$ cat config.mk
export PLATFORM = asap7
export DESIGN_NAME = sync_fifo_flags
export DESIGN_NICKNAME = d
export VERILOG_FILES = /design/src/rtl/fifo_pkg.sv /design/src/rtl/fifo_mem.sv /design/src/rtl/sync_fifo_flags.sv
export SDC_FILE = /design/constraint.sdc
export NUM_CORES = 1
export LEC_CHECK = 0
export BUFFER_PORTS_ARGS = -buffer_cell BUFx2_ASAP7_75t_R
export CORE_ASPECT_RATIO = 1.5
export CORE_MARGIN = 0.5
export CORE_UTILIZATION = 60
export CORNER = BC
export CTS_CLUSTER_DIAMETER = 10
export DETAILED_ROUTE_END_ITERATION = 8
export GPL_TIMING_DRIVEN = 0
export PLACE_DENSITY = 0.78
export SETUP_SLACK_MARGIN = 30.0
export SLEW_MARGIN = 20
export SYNTH_ARGS = -nofsm -noshare
export SYNTH_HDL_FRONTEND = slang
export SYNTH_HIERARCHICAL = 1
export SYNTH_MINIMUM_KEEP_SIZE = 0
export SYNTH_SLANG_ARGS = --single-unit
$ cat constraint.sdc
# times in ps, capacitances in fF
create_clock -name clk -period 410 [get_ports clk]
set_clock_uncertainty 20 [all_clocks]
set_input_delay 0 -clock clk [delete_from_list [all_inputs] [get_ports clk]]
set_output_delay 0 -clock clk [all_outputs]
set_load 10 [all_outputs]
$ cat src/rtl/fifo_pkg.sv
// rtl/fifo_pkg.sv - shared constants and width helper for the FIFO family
package fifo_pkg;

    localparam int DEFAULT_DATA_W = 16;
    localparam int DEFAULT_DEPTH  = 16;

    localparam int MODE_REG  = 0;
    localparam int MODE_FWFT = 1;

    // Ceiling log2; clog2(1) = 0, clog2(16) = 4.
    function automatic int clog2(input int value);
        int result;
        result = 0;
        for (int v = value - 1; v > 0; v = v >> 1) begin
            result = result + 1;
        end
        return result;
    endfunction

endpackage

$ cat src/rtl/fifo_mem.sv
// rtl/fifo_mem.sv - dual-port storage, synchronous write, asynchronous read
module fifo_mem
    import fifo_pkg::*;
#(
    parameter int DATA_W = DEFAULT_DATA_W,
    parameter int DEPTH  = DEFAULT_DEPTH
) (
    input  logic                      clk,
    input  logic                      we,
    input  logic [clog2(DEPTH)-1:0]   waddr,
    input  logic [DATA_W-1:0]         wdata,
    input  logic [clog2(DEPTH)-1:0]   raddr,
    output logic [DATA_W-1:0]         rdata
);

    logic [DATA_W-1:0] mem_q [DEPTH];

    always_ff @(posedge clk) begin
        if (we) begin
            mem_q[waddr] <= wdata;
        end
    end

    assign rdata = mem_q[raddr];

endmodule

$ cat src/rtl/sync_fifo_flags.sv
// rtl/sync_fifo_flags.sv - single-clock FIFO with thresholds, count, sticky errors, optional FWFT
module sync_fifo_flags
    import fifo_pkg::*;
#(
    parameter int DATA_W    = DEFAULT_DATA_W,
    parameter int DEPTH     = DEFAULT_DEPTH,
    parameter int AFULL_TH  = DEPTH - 2,
    parameter int AEMPTY_TH = 2,
    parameter int FWFT      = MODE_REG
) (
    input  logic                    clk,
    input  logic                    rst,
    input  logic                    we,
    input  logic                    re,
    input  logic [DATA_W-1:0]       din,
    input  logic                    clr_err,
    output logic [DATA_W-1:0]       dout,
    output logic                    full,
    output logic                    empty,
    output logic                    almost_full,
    output logic                    almost_empty,
    output logic [clog2(DEPTH):0]   count,
    output logic                    overflow,
    output logic                    underflow
);

    localparam int PTR_W = clog2(DEPTH);
    localparam int CNT_W = PTR_W + 1;

    logic [PTR_W-1:0]  wr_ptr_q, wr_ptr_d;
    logic [PTR_W-1:0]  rd_ptr_q, rd_ptr_d;
    logic [CNT_W-1:0]  count_q, count_d;
    logic              overflow_q, overflow_d;
    logic              underflow_q, underflow_d;
    logic              wr_acc, rd_acc;
    logic [DATA_W-1:0] rd_data;

    // Status comes from the registered count only, so no we/re path reaches it.
    assign full         = (count_q == CNT_W'(DEPTH));
    assign empty        = (count_q == '0);
    assign almost_full  = (count_q >= CNT_W'(AFULL_TH));
    assign almost_empty = (count_q <= CNT_W'(AEMPTY_TH));
    assign count        = count_q;
    assign overflow     = overflow_q;
    assign underflow    = underflow_q;

    always_comb begin
        wr_acc      = we & ~full;
        rd_acc      = re & ~empty;
        wr_ptr_d    = wr_ptr_q;
        rd_ptr_d    = rd_ptr_q;
        count_d     = count_q;
        if (wr_acc) begin
            wr_ptr_d = wr_ptr_q + PTR_W'(1);
        end
        if (rd_acc) begin
            rd_ptr_d = rd_ptr_q + PTR_W'(1);
        end
        case ({wr_acc, rd_acc})
            2'b10:   count_d = count_q + CNT_W'(1);
            2'b01:   count_d = count_q - CNT_W'(1);
            default: count_d = count_q;
        endcase
        // A new error event in the clearing cycle must not be lost.
        overflow_d  = (overflow_q  & ~clr_err) | (we & full);
        underflow_d = (underflow_q & ~clr_err) | (re & empty);
    end

    always_ff @(posedge clk or negedge rst) begin
        if (!rst) begin
            wr_ptr_q    <= '0;
            rd_ptr_q    <= '0;
            count_q     <= '0;
            overflow_q  <= 1'b0;
            underflow_q <= 1'b0;
        end else begin
            wr_ptr_q    <= wr_ptr_d;
            rd_ptr_q    <= rd_ptr_d;
            count_q     <= count_d;
            overflow_q  <= overflow_d;
            underflow_q <= underflow_d;
        end
    end

    fifo_mem #(
        .DATA_W (DATA_W),
        .DEPTH  (DEPTH)
    ) u_mem (
        .clk   (clk),
        .we    (wr_acc),
        .waddr (wr_ptr_q),
        .wdata (din),
        .raddr (rd_ptr_q),
        .rdata (rd_data)
    );

    if (FWFT == MODE_FWFT) begin : g_fwft
        assign dout = empty ? '0 : rd_data;
    end else begin : g_reg
        logic [DATA_W-1:0] dout_q, dout_d;

        always_comb begin
            dout_d = dout_q;
            if (rd_acc) begin
                dout_d = rd_data;
            end
        end

        always_ff @(posedge clk or negedge rst) begin
            if (!rst) begin
                dout_q <= '0;
            end else begin
                dout_q <= dout_d;
            end
        end

        assign dout = dout_q;
    end

endmodule

==> impl_metrics.yaml, run 1 <==
outcome:
  status: "complete, no violations"
floorplan:
  die_area_sq_um: 371
  dieHeight_um: 23.3
  die_w_um: 15.9
  core-area_sq_um: 328
  initial_core_util_pct: 60.9
  ioPinCount: 48
  rows: 82
synth:
  synth.distinct_cells: 37
  synthArstFlopShare_pct: 10.8
  yosysTopAreaCellShare_pct: 37.4
  yosys.area_share.simple_pct: 21.9
  syn_inst: 1514
  synth-compound-area-share_pct: 23.9
  yosys-top-cells-count: "294 x NAND2x1, 256 x DFFHQNx1, 170 x INVx1, 162 x OA21x2, 136 x OA211x2"
  avgSynthCellArea_sq_um: 0.132
  netlist_area_sq_um: 199
  ys_ff_latch: 287
  yosys_warnings: 33
  ys.flop_type: "DFFHQNx1"
  synthAdderAreaFrac_pct: 0.205
  synth_top_area_cell: "DFFHQNx1"
  synthTopCellsByArea: "DFFHQNx1 37%, NAND2x1 13%, OA21x2 8.3%"
  yosysMostFrequentCell: "NAND2x1"
  synth_comb_area_leader: "compound AO/OA/AOI/OAI gates"
  synth_xor_xnor_area_share_pct: 0.811
  yosysSeqAreaShare_pct: 43.3
layout:
  drive_gt1_share_pct: 41.4
  fillers: 1759
  final_area_sq_um: 225
  seq_area_sq_um: 86.4
  syn_to_final_growth_pct: 13.0
  multi_input_area_sq_um: 93.3
  fin_nets: 1767
  antenna_cells: 0
sta:
  fmax_mhz: 2720
  drv_slew: 0
  finalCritPeriodShare_pct: 89.7
  fin_tns_setup_ps: 0
  slew_headroom_pct: 67.5
  worst_pin_slew_ps: 104
  hold_violations: 0
  setup_viol: 0
  period_minus_slack_ps: 368
  grt_setup_unrepaired: "false"
run:
  maxCapViolCount: 0
power:
  power.internal_mw: 4.26
  p_leak_nw: 138
  p_per_area_nw_per_um2: 29000
  pwr-share-comb_pct: 50.3
  pwr-share-seq_pct: 37.7
  clkPwrFrac_pct: 12.0
  switching_share_pct: 34.7
  p_sw_mw: 2.27
  irDropWorstVdd_v: 0.0114
placement:
  dpl-instance-area_sq_um: 209
  place.gp.congestion: 0.700
  portBuffers: 46
  hpwl_um: 3360
drt:
  ant_nets: 0
  routedWlPerCell_um: 2.37
  drt-initial-drc-count: 339
  dr_total_vias: 13900
  wl_um: 4550
  firstDrtPassIters: 4
  vias_per_cell: 7.27
  drc: 0
critical_path:
  crit_type: "flip-flop to flip-flop"
  required_ps: 441
  cpMostUsedCell: "FAx1"
  crit_path_start_kind: "flip-flop"
  path_buf_inv: 3
  endpoint_kind: "flip-flop"
  path_delay_family: "simple AND/OR/NAND/NOR gates"
  critPathMaxFanout: 10
  slowest_stage: "DFFASRHQNx1"
  arrival_ps: 399
  critical_path.max_stage_delay_ps: 43
  path_cells: "BUFx6f -> AND5x2 -> OR2x6 -> BUFx2 -> NOR2x2 -> FAx1 -> INVx1 -> FAx1 -> OR2x2 -> NOR3x1 -> OR4x1 -> XNOR2x2"
  r2r_slack_ps: 42
global_route:
  overflow: 0
  grt_pass1_wl_um: 6760
  first_global_vias: 12500
  grt.total_usage_pct: 14.9
  grt_max_degree: 32
clocking:
  htree_levels: 1
  cts-root-buf: "BUFx8"
  clk_pin_slew_worst_paths_ps: 15
  clk_latency_ps: 65
  clock_path_buffers: 3
  clock-sinks: 287
  cts_tree: "done"
  cts_buffers: 15
worst_hold_path:
  hold_class: "primary input to flip-flop"
-- repair_timing --
item | CTS | global route
gates resized for setup | 0 | 1
setup buffers | 0 | 1
hold endpoints to repair | 312 | 0
endpoints found under the setup margin | 0 | 1
hold buffers | 136 | 0
-- power groups by stage --
stage | registers (mW) | clock network, mW | logic [mW]
floorplan | 2.45 | 0 | 2.81
global placement | 2.48 | 0 | 3.15
detailed placement | 2.49 | 0 | 3.18
CTS | 2.46 | 0.789 | 3.26
global route | 2.49 | 0.813 | 3.40
finish | 2.46 | 0.784 | 3.28
-- sequential cells by signal, summed over array words and instances (netlist names) --
register,cells
rd_ptr_q,4
count,5
u_mem/mem_q,256
wr_ptr_q,4
dout,16
underflow,1
overflow,1
-- kinds of logic (layout without fill, tap and decap cells) --
group                    count (synthesis)  in the layout
AO/OA/AOI/OAI                          447            447
XOR/XNOR                                10             10
adder cells (fa/ha/maj)                  2              2
buffers and inverters                  297            505
flip-flops                             287            287
other                                    1             31
AND/OR/NAND/NOR                        470            470
-- stage by stage --
| stage | cells | hold slack, ps | utilization, % | setup slack (ps) | power, mW |
|---|---|---|---|---|---|
| after global routing | 1916 | 0.556 | 68.8 | 33.4 | 6.69 |
| after floorplan | 1544 | -36.9 | - | 44.7 | 5.26 |
| after detailed placement | 1754 | -3.39 | 63.8 | 40.0 | 5.67 |
| final | 1916 | 1.90 | 68.8 | 42.1 | 6.52 |
| after CTS | 1915 | 0.157 | 68.7 | 36.6 | 6.50 |
| after global placement | 1754 | -3.54 | 63.8 | 43.2 | 5.64 |
-- cell usage in the layout, fill, tap and decap left out, types with 4 or more instances in the layout --
cell type	netlist	routed
BUFx4f	7	7
OA21x2	162	162
AO21x1	112	112
NOR2x1	101	100
OR4x1	8	8
AND2x2	21	21
OA33x2	32	32
BUFx2	67	253
BUFx12f	9	9
NAND2x1	294	294
OR5x1	6	6
XNOR2x2	9	9
DFFASRHQNx1	31	31
BUFx16f	0	12
OR3x1	4	4
BUFx8	0	4
BUFx6f	8	8
DFFHQNx1	256	256
BUFx3	35	36
AND2x4	17	17
OA211x2	136	136
TIEHIx1	1	31
INVx1	170	170
-- worst min-delay path, cell delays in order --
cell	delay [ps]
BUFx2	10
BUFx2	12
BUFx2	12
BUFx2	12
BUFx2	12
BUFx2	20
AO21x1	19
-- layer usage --
metal	GRT usage, %	vias to the layer above	wire, um
M1	-	5420	-
M2	34.6	7632	1610
M3	32.3	824	2320
M4	1.90	55	465
M5	3.64	2	148
M6	0	0	0
M7	0	-	0
-- cell type report --
| type | count | area share (%) |
|---|---|---|
| multi-input combinational | 929 | 41.4 |
| sequential | 287 | 38.4 |
| timing repair buffer | 183 | 5.93 |
| buffer | 126 | 5.46 |
| inverter | 171 | 3.33 |
| clock buffer | 24 | 2.74 |
| tap | 164 | 2.12 |
| tie | 31 | 0.602 |
| clock inverter | 1 | 0.0647 |
-- final timing paths --
kind                                              start  depth (start not counted)                      endpoint
max                                count[2]$_DFFE_PN0P_                         12          count[3]$_DFFE_PN0P_
min                                              din[7]                          7   u_mem/mem_q[3][7]$_DFFE_PP_
max reg2reg                        count[2]$_DFFE_PN0P_                         12          count[3]$_DFFE_PN0P_
min reg2reg                u_mem/mem_q[4][10]$_DFFE_PP_                          2  u_mem/mem_q[4][10]$_DFFE_PP_
max in group asynchronous                           rst                          8           dout[3]$_DFFE_PN0P_
min in group asynchronous                           rst                          8          count[3]$_DFFE_PN0P_
(Power assumes the default switching activity.)
==> run 2: changes to the inputs <==
--- a/config.mk
+++ b/config.mk
@@ -8,12 +8,12 @@
 export BUFFER_PORTS_ARGS = -buffer_cell BUFx2_ASAP7_75t_R
 export CORE_ASPECT_RATIO = 1.5
 export CORE_MARGIN = 0.5
-export CORE_UTILIZATION = 60
+export CORE_UTILIZATION = 48
 export CORNER = BC
 export CTS_CLUSTER_DIAMETER = 10
 export DETAILED_ROUTE_END_ITERATION = 8
 export GPL_TIMING_DRIVEN = 0
-export PLACE_DENSITY = 0.78
+export PLACE_DENSITY = 0.64
 export SETUP_SLACK_MARGIN = 30.0
 export SLEW_MARGIN = 20
 export SYNTH_ARGS = -nofsm -noshare
==> run 2 against run 1 <==
Effect of this change: global-route usage is 2.3 points lower; die area up 24%; combinational power about the same; power is 0.79% lower; clock-buffer cell count down 1; sequential power hardly changed; first-iteration DRC count is 12% lower; non-clock buffer count up 13; utilization down 14 points; flip-flop and latch count unchanged; cell count up 1.7%; critical endpoint unchanged.
==> impl_metrics.yaml, run 2 (same netlist as run 1, synthesis figures left out) <==
outcome:
  status: "complete, no violations"
global_route:
  grt.total_usage_pct: 12.6
  grt_max_degree: 32
  grt_pass1_wl_um: 7000
  first_global_vias: 12300
  overflow: 0
sta:
  period_minus_slack_ps: 363
  setup_viol: 0
  hold_ws_ps: 4.06
  fin_tns_setup_ps: 0
  hold_violations: 0
  worst_pin_slew_ps: 103
  slew_headroom_pct: 67.8
  fmax_mhz: 2750
  finalCritPeriodShare_pct: 88.5
  finalWorstSetupSlack_ps: 47.0
  grt_setup_unrepaired: "false"
  drv_slew: 0
layout:
  antenna_cells: 0
  fin_nets: 1780
  fin_util_pct: 54.9
  drive_gt1_share_pct: 41.8
  regMostFlops: "u_mem/mem_q"
  layout_commonest_cell: "NAND2x1"
  syn_to_final_growth_pct: 13.4
  mostFrequentLayoutCells: "294 x NAND2x1, 267 x BUFx2, 256 x DFFHQNx1"
  largest_reg_flops: 256
critical_path:
  arrival_ps: 396
  critPathMaxFanout: 10
  crit_type: "flip-flop to flip-flop"
  required_ps: 443
  endpoint_kind: "flip-flop"
  crit_path_start_kind: "flip-flop"
placement:
  place_ws_ps: 35.6
  portBuffers: 46
  hpwl_um: 3550
  place.gp.congestion: 0.627
drt:
  wl_um: 4790
  drc: 0
  ant_nets: 0
  routedWlPerCell_um: 2.46
  drt-initial-drc-count: 300
  vias_per_cell: 7.11
  firstDrtPassIters: 4
  dr_total_vias: 13900
floorplan:
  die_w_um: 17.6
  initial_core_util_pct: 48.4
  die_area_sq_um: 458
  core-area_sq_um: 412
  dieHeight_um: 26.0
  ioPinCount: 48
  rows: 92
clocking:
  cts-root-buf: "BUFx8"
  clk_pin_slew_worst_paths_ps: 15
  clk_latency_ps: 64
  cts_tree: "done"
  cts_buffers: 15
  clock_path_buffers: 3
  ctsResizeCount: 0
  htree_levels: 1
  clock-sinks: 287
power:
  p_per_area_nw_per_um2: 28600
  p_leak_nw: 138
  irDropWorstVdd_v: 0.0166
run:
  maxCapViolCount: 0
worst_hold_path:
  hold_class: "primary input to flip-flop"
-- run 2: changes by cell type in the layout (fill, tap and decap cells not counted) --
| cell | change |
|---|---|
| INVx8 | -1 |
| BUFx8 | -1 |
| CKINVDCx6p67 | +1 |
| BUFx24 | -2 |
| BUFx4f | +1 |
| INVx3 | +1 |
| NOR2x1 | +1 |
| NOR2x2 | -1 |
| BUFx2 | +14 |
-- run 2: per-stage QoR --
step                      cell area [sq um]  std cells  total power [mW]
after CTS                               226       1948              6.46
after floorplan                         201       1544              5.26
after global placement                  209       1774              5.67
after global routing                    226       1949              6.66
final                                   226       1949              6.47
after detailed placement                209       1774              5.68
-- run 2: where the power goes --
group / total, mW / internal [mW] / switching (mW)
Clock: 0.722 / 0.359 / 0.363
Combinational: 3.30 / 1.80 / 1.50
Sequential: 2.45 / 2.04 / 0.413
Total: 6.47 / 4.19 / 2.28
-- run 2: timing repair --
| item | CTS | global route |
|---|---|---|
| hold endpoints to repair | 312 | 0 |
| setup buffers | 0 | 1 |
| endpoints found under the setup margin | 0 | 1 |
| hold buffers | 149 | 0 |
-- run 2: final cells by class --
cell class	count	area [sq um]
fill	2246	186
multi-input combinational	929	93.2
sequential	287	86.4
timing repair buffer	196	14.3
buffer	126	12.3
inverter	171	7.49
tap	184	5.37
clock buffer	23	5.32
tie	31	1.36
clock inverter	2	0.423
-- run 2: per-layer routing --
metal	wire (um)	up-vias	global-route usage, %	part of all wire [%]
M7	0	-	0	0
M6	0	0	0	0
M5	231	0	4.37	4.8
M4	385	57	1.22	8.0
M3	2340	701	25.6	49
M2	1830	7658	30.2	38
M1	-	5446	-	-
-- run 2: worst paths after layout --
| kind | from | to | slack, ps | depth (start not counted) |
|---|---|---|---|---|
| worst max register to register | count[2]$_DFFE_PN0P_ | count[3]$_DFFE_PN0P_ | 47 | 12 |
| worst max-delay path | count[2]$_DFFE_PN0P_ | count[3]$_DFFE_PN0P_ | 47 | 12 |
| worst min-delay path | din[12] | u_mem/mem_q[3][12]$_DFFE_PP_ | 4 | 8 |
| worst min register to register | u_mem/mem_q[9][2]$_DFFE_PP_ | u_mem/mem_q[9][2]$_DFFE_PP_ | 25 | 2 |
| max in group asynchronous | rst | dout[8]$_DFFE_PN0P_ | 332 | 8 |
| min in group asynchronous | rst | count[0]$_DFFE_PN0P_ | 7 | 8 |
-- run 2: worst max-delay path, stage by stage, from the launching register on --
cell and delay, ps:
DFFASRHQNx1 44, BUFx6f 17, AND5x2 39, OR2x6 26
BUFx2 25, NOR2x1 22, FAx1 24, INVx1 15
FAx1 32, OR2x2 23, NOR3x1 11, OR4x1 26
XNOR2x2 21
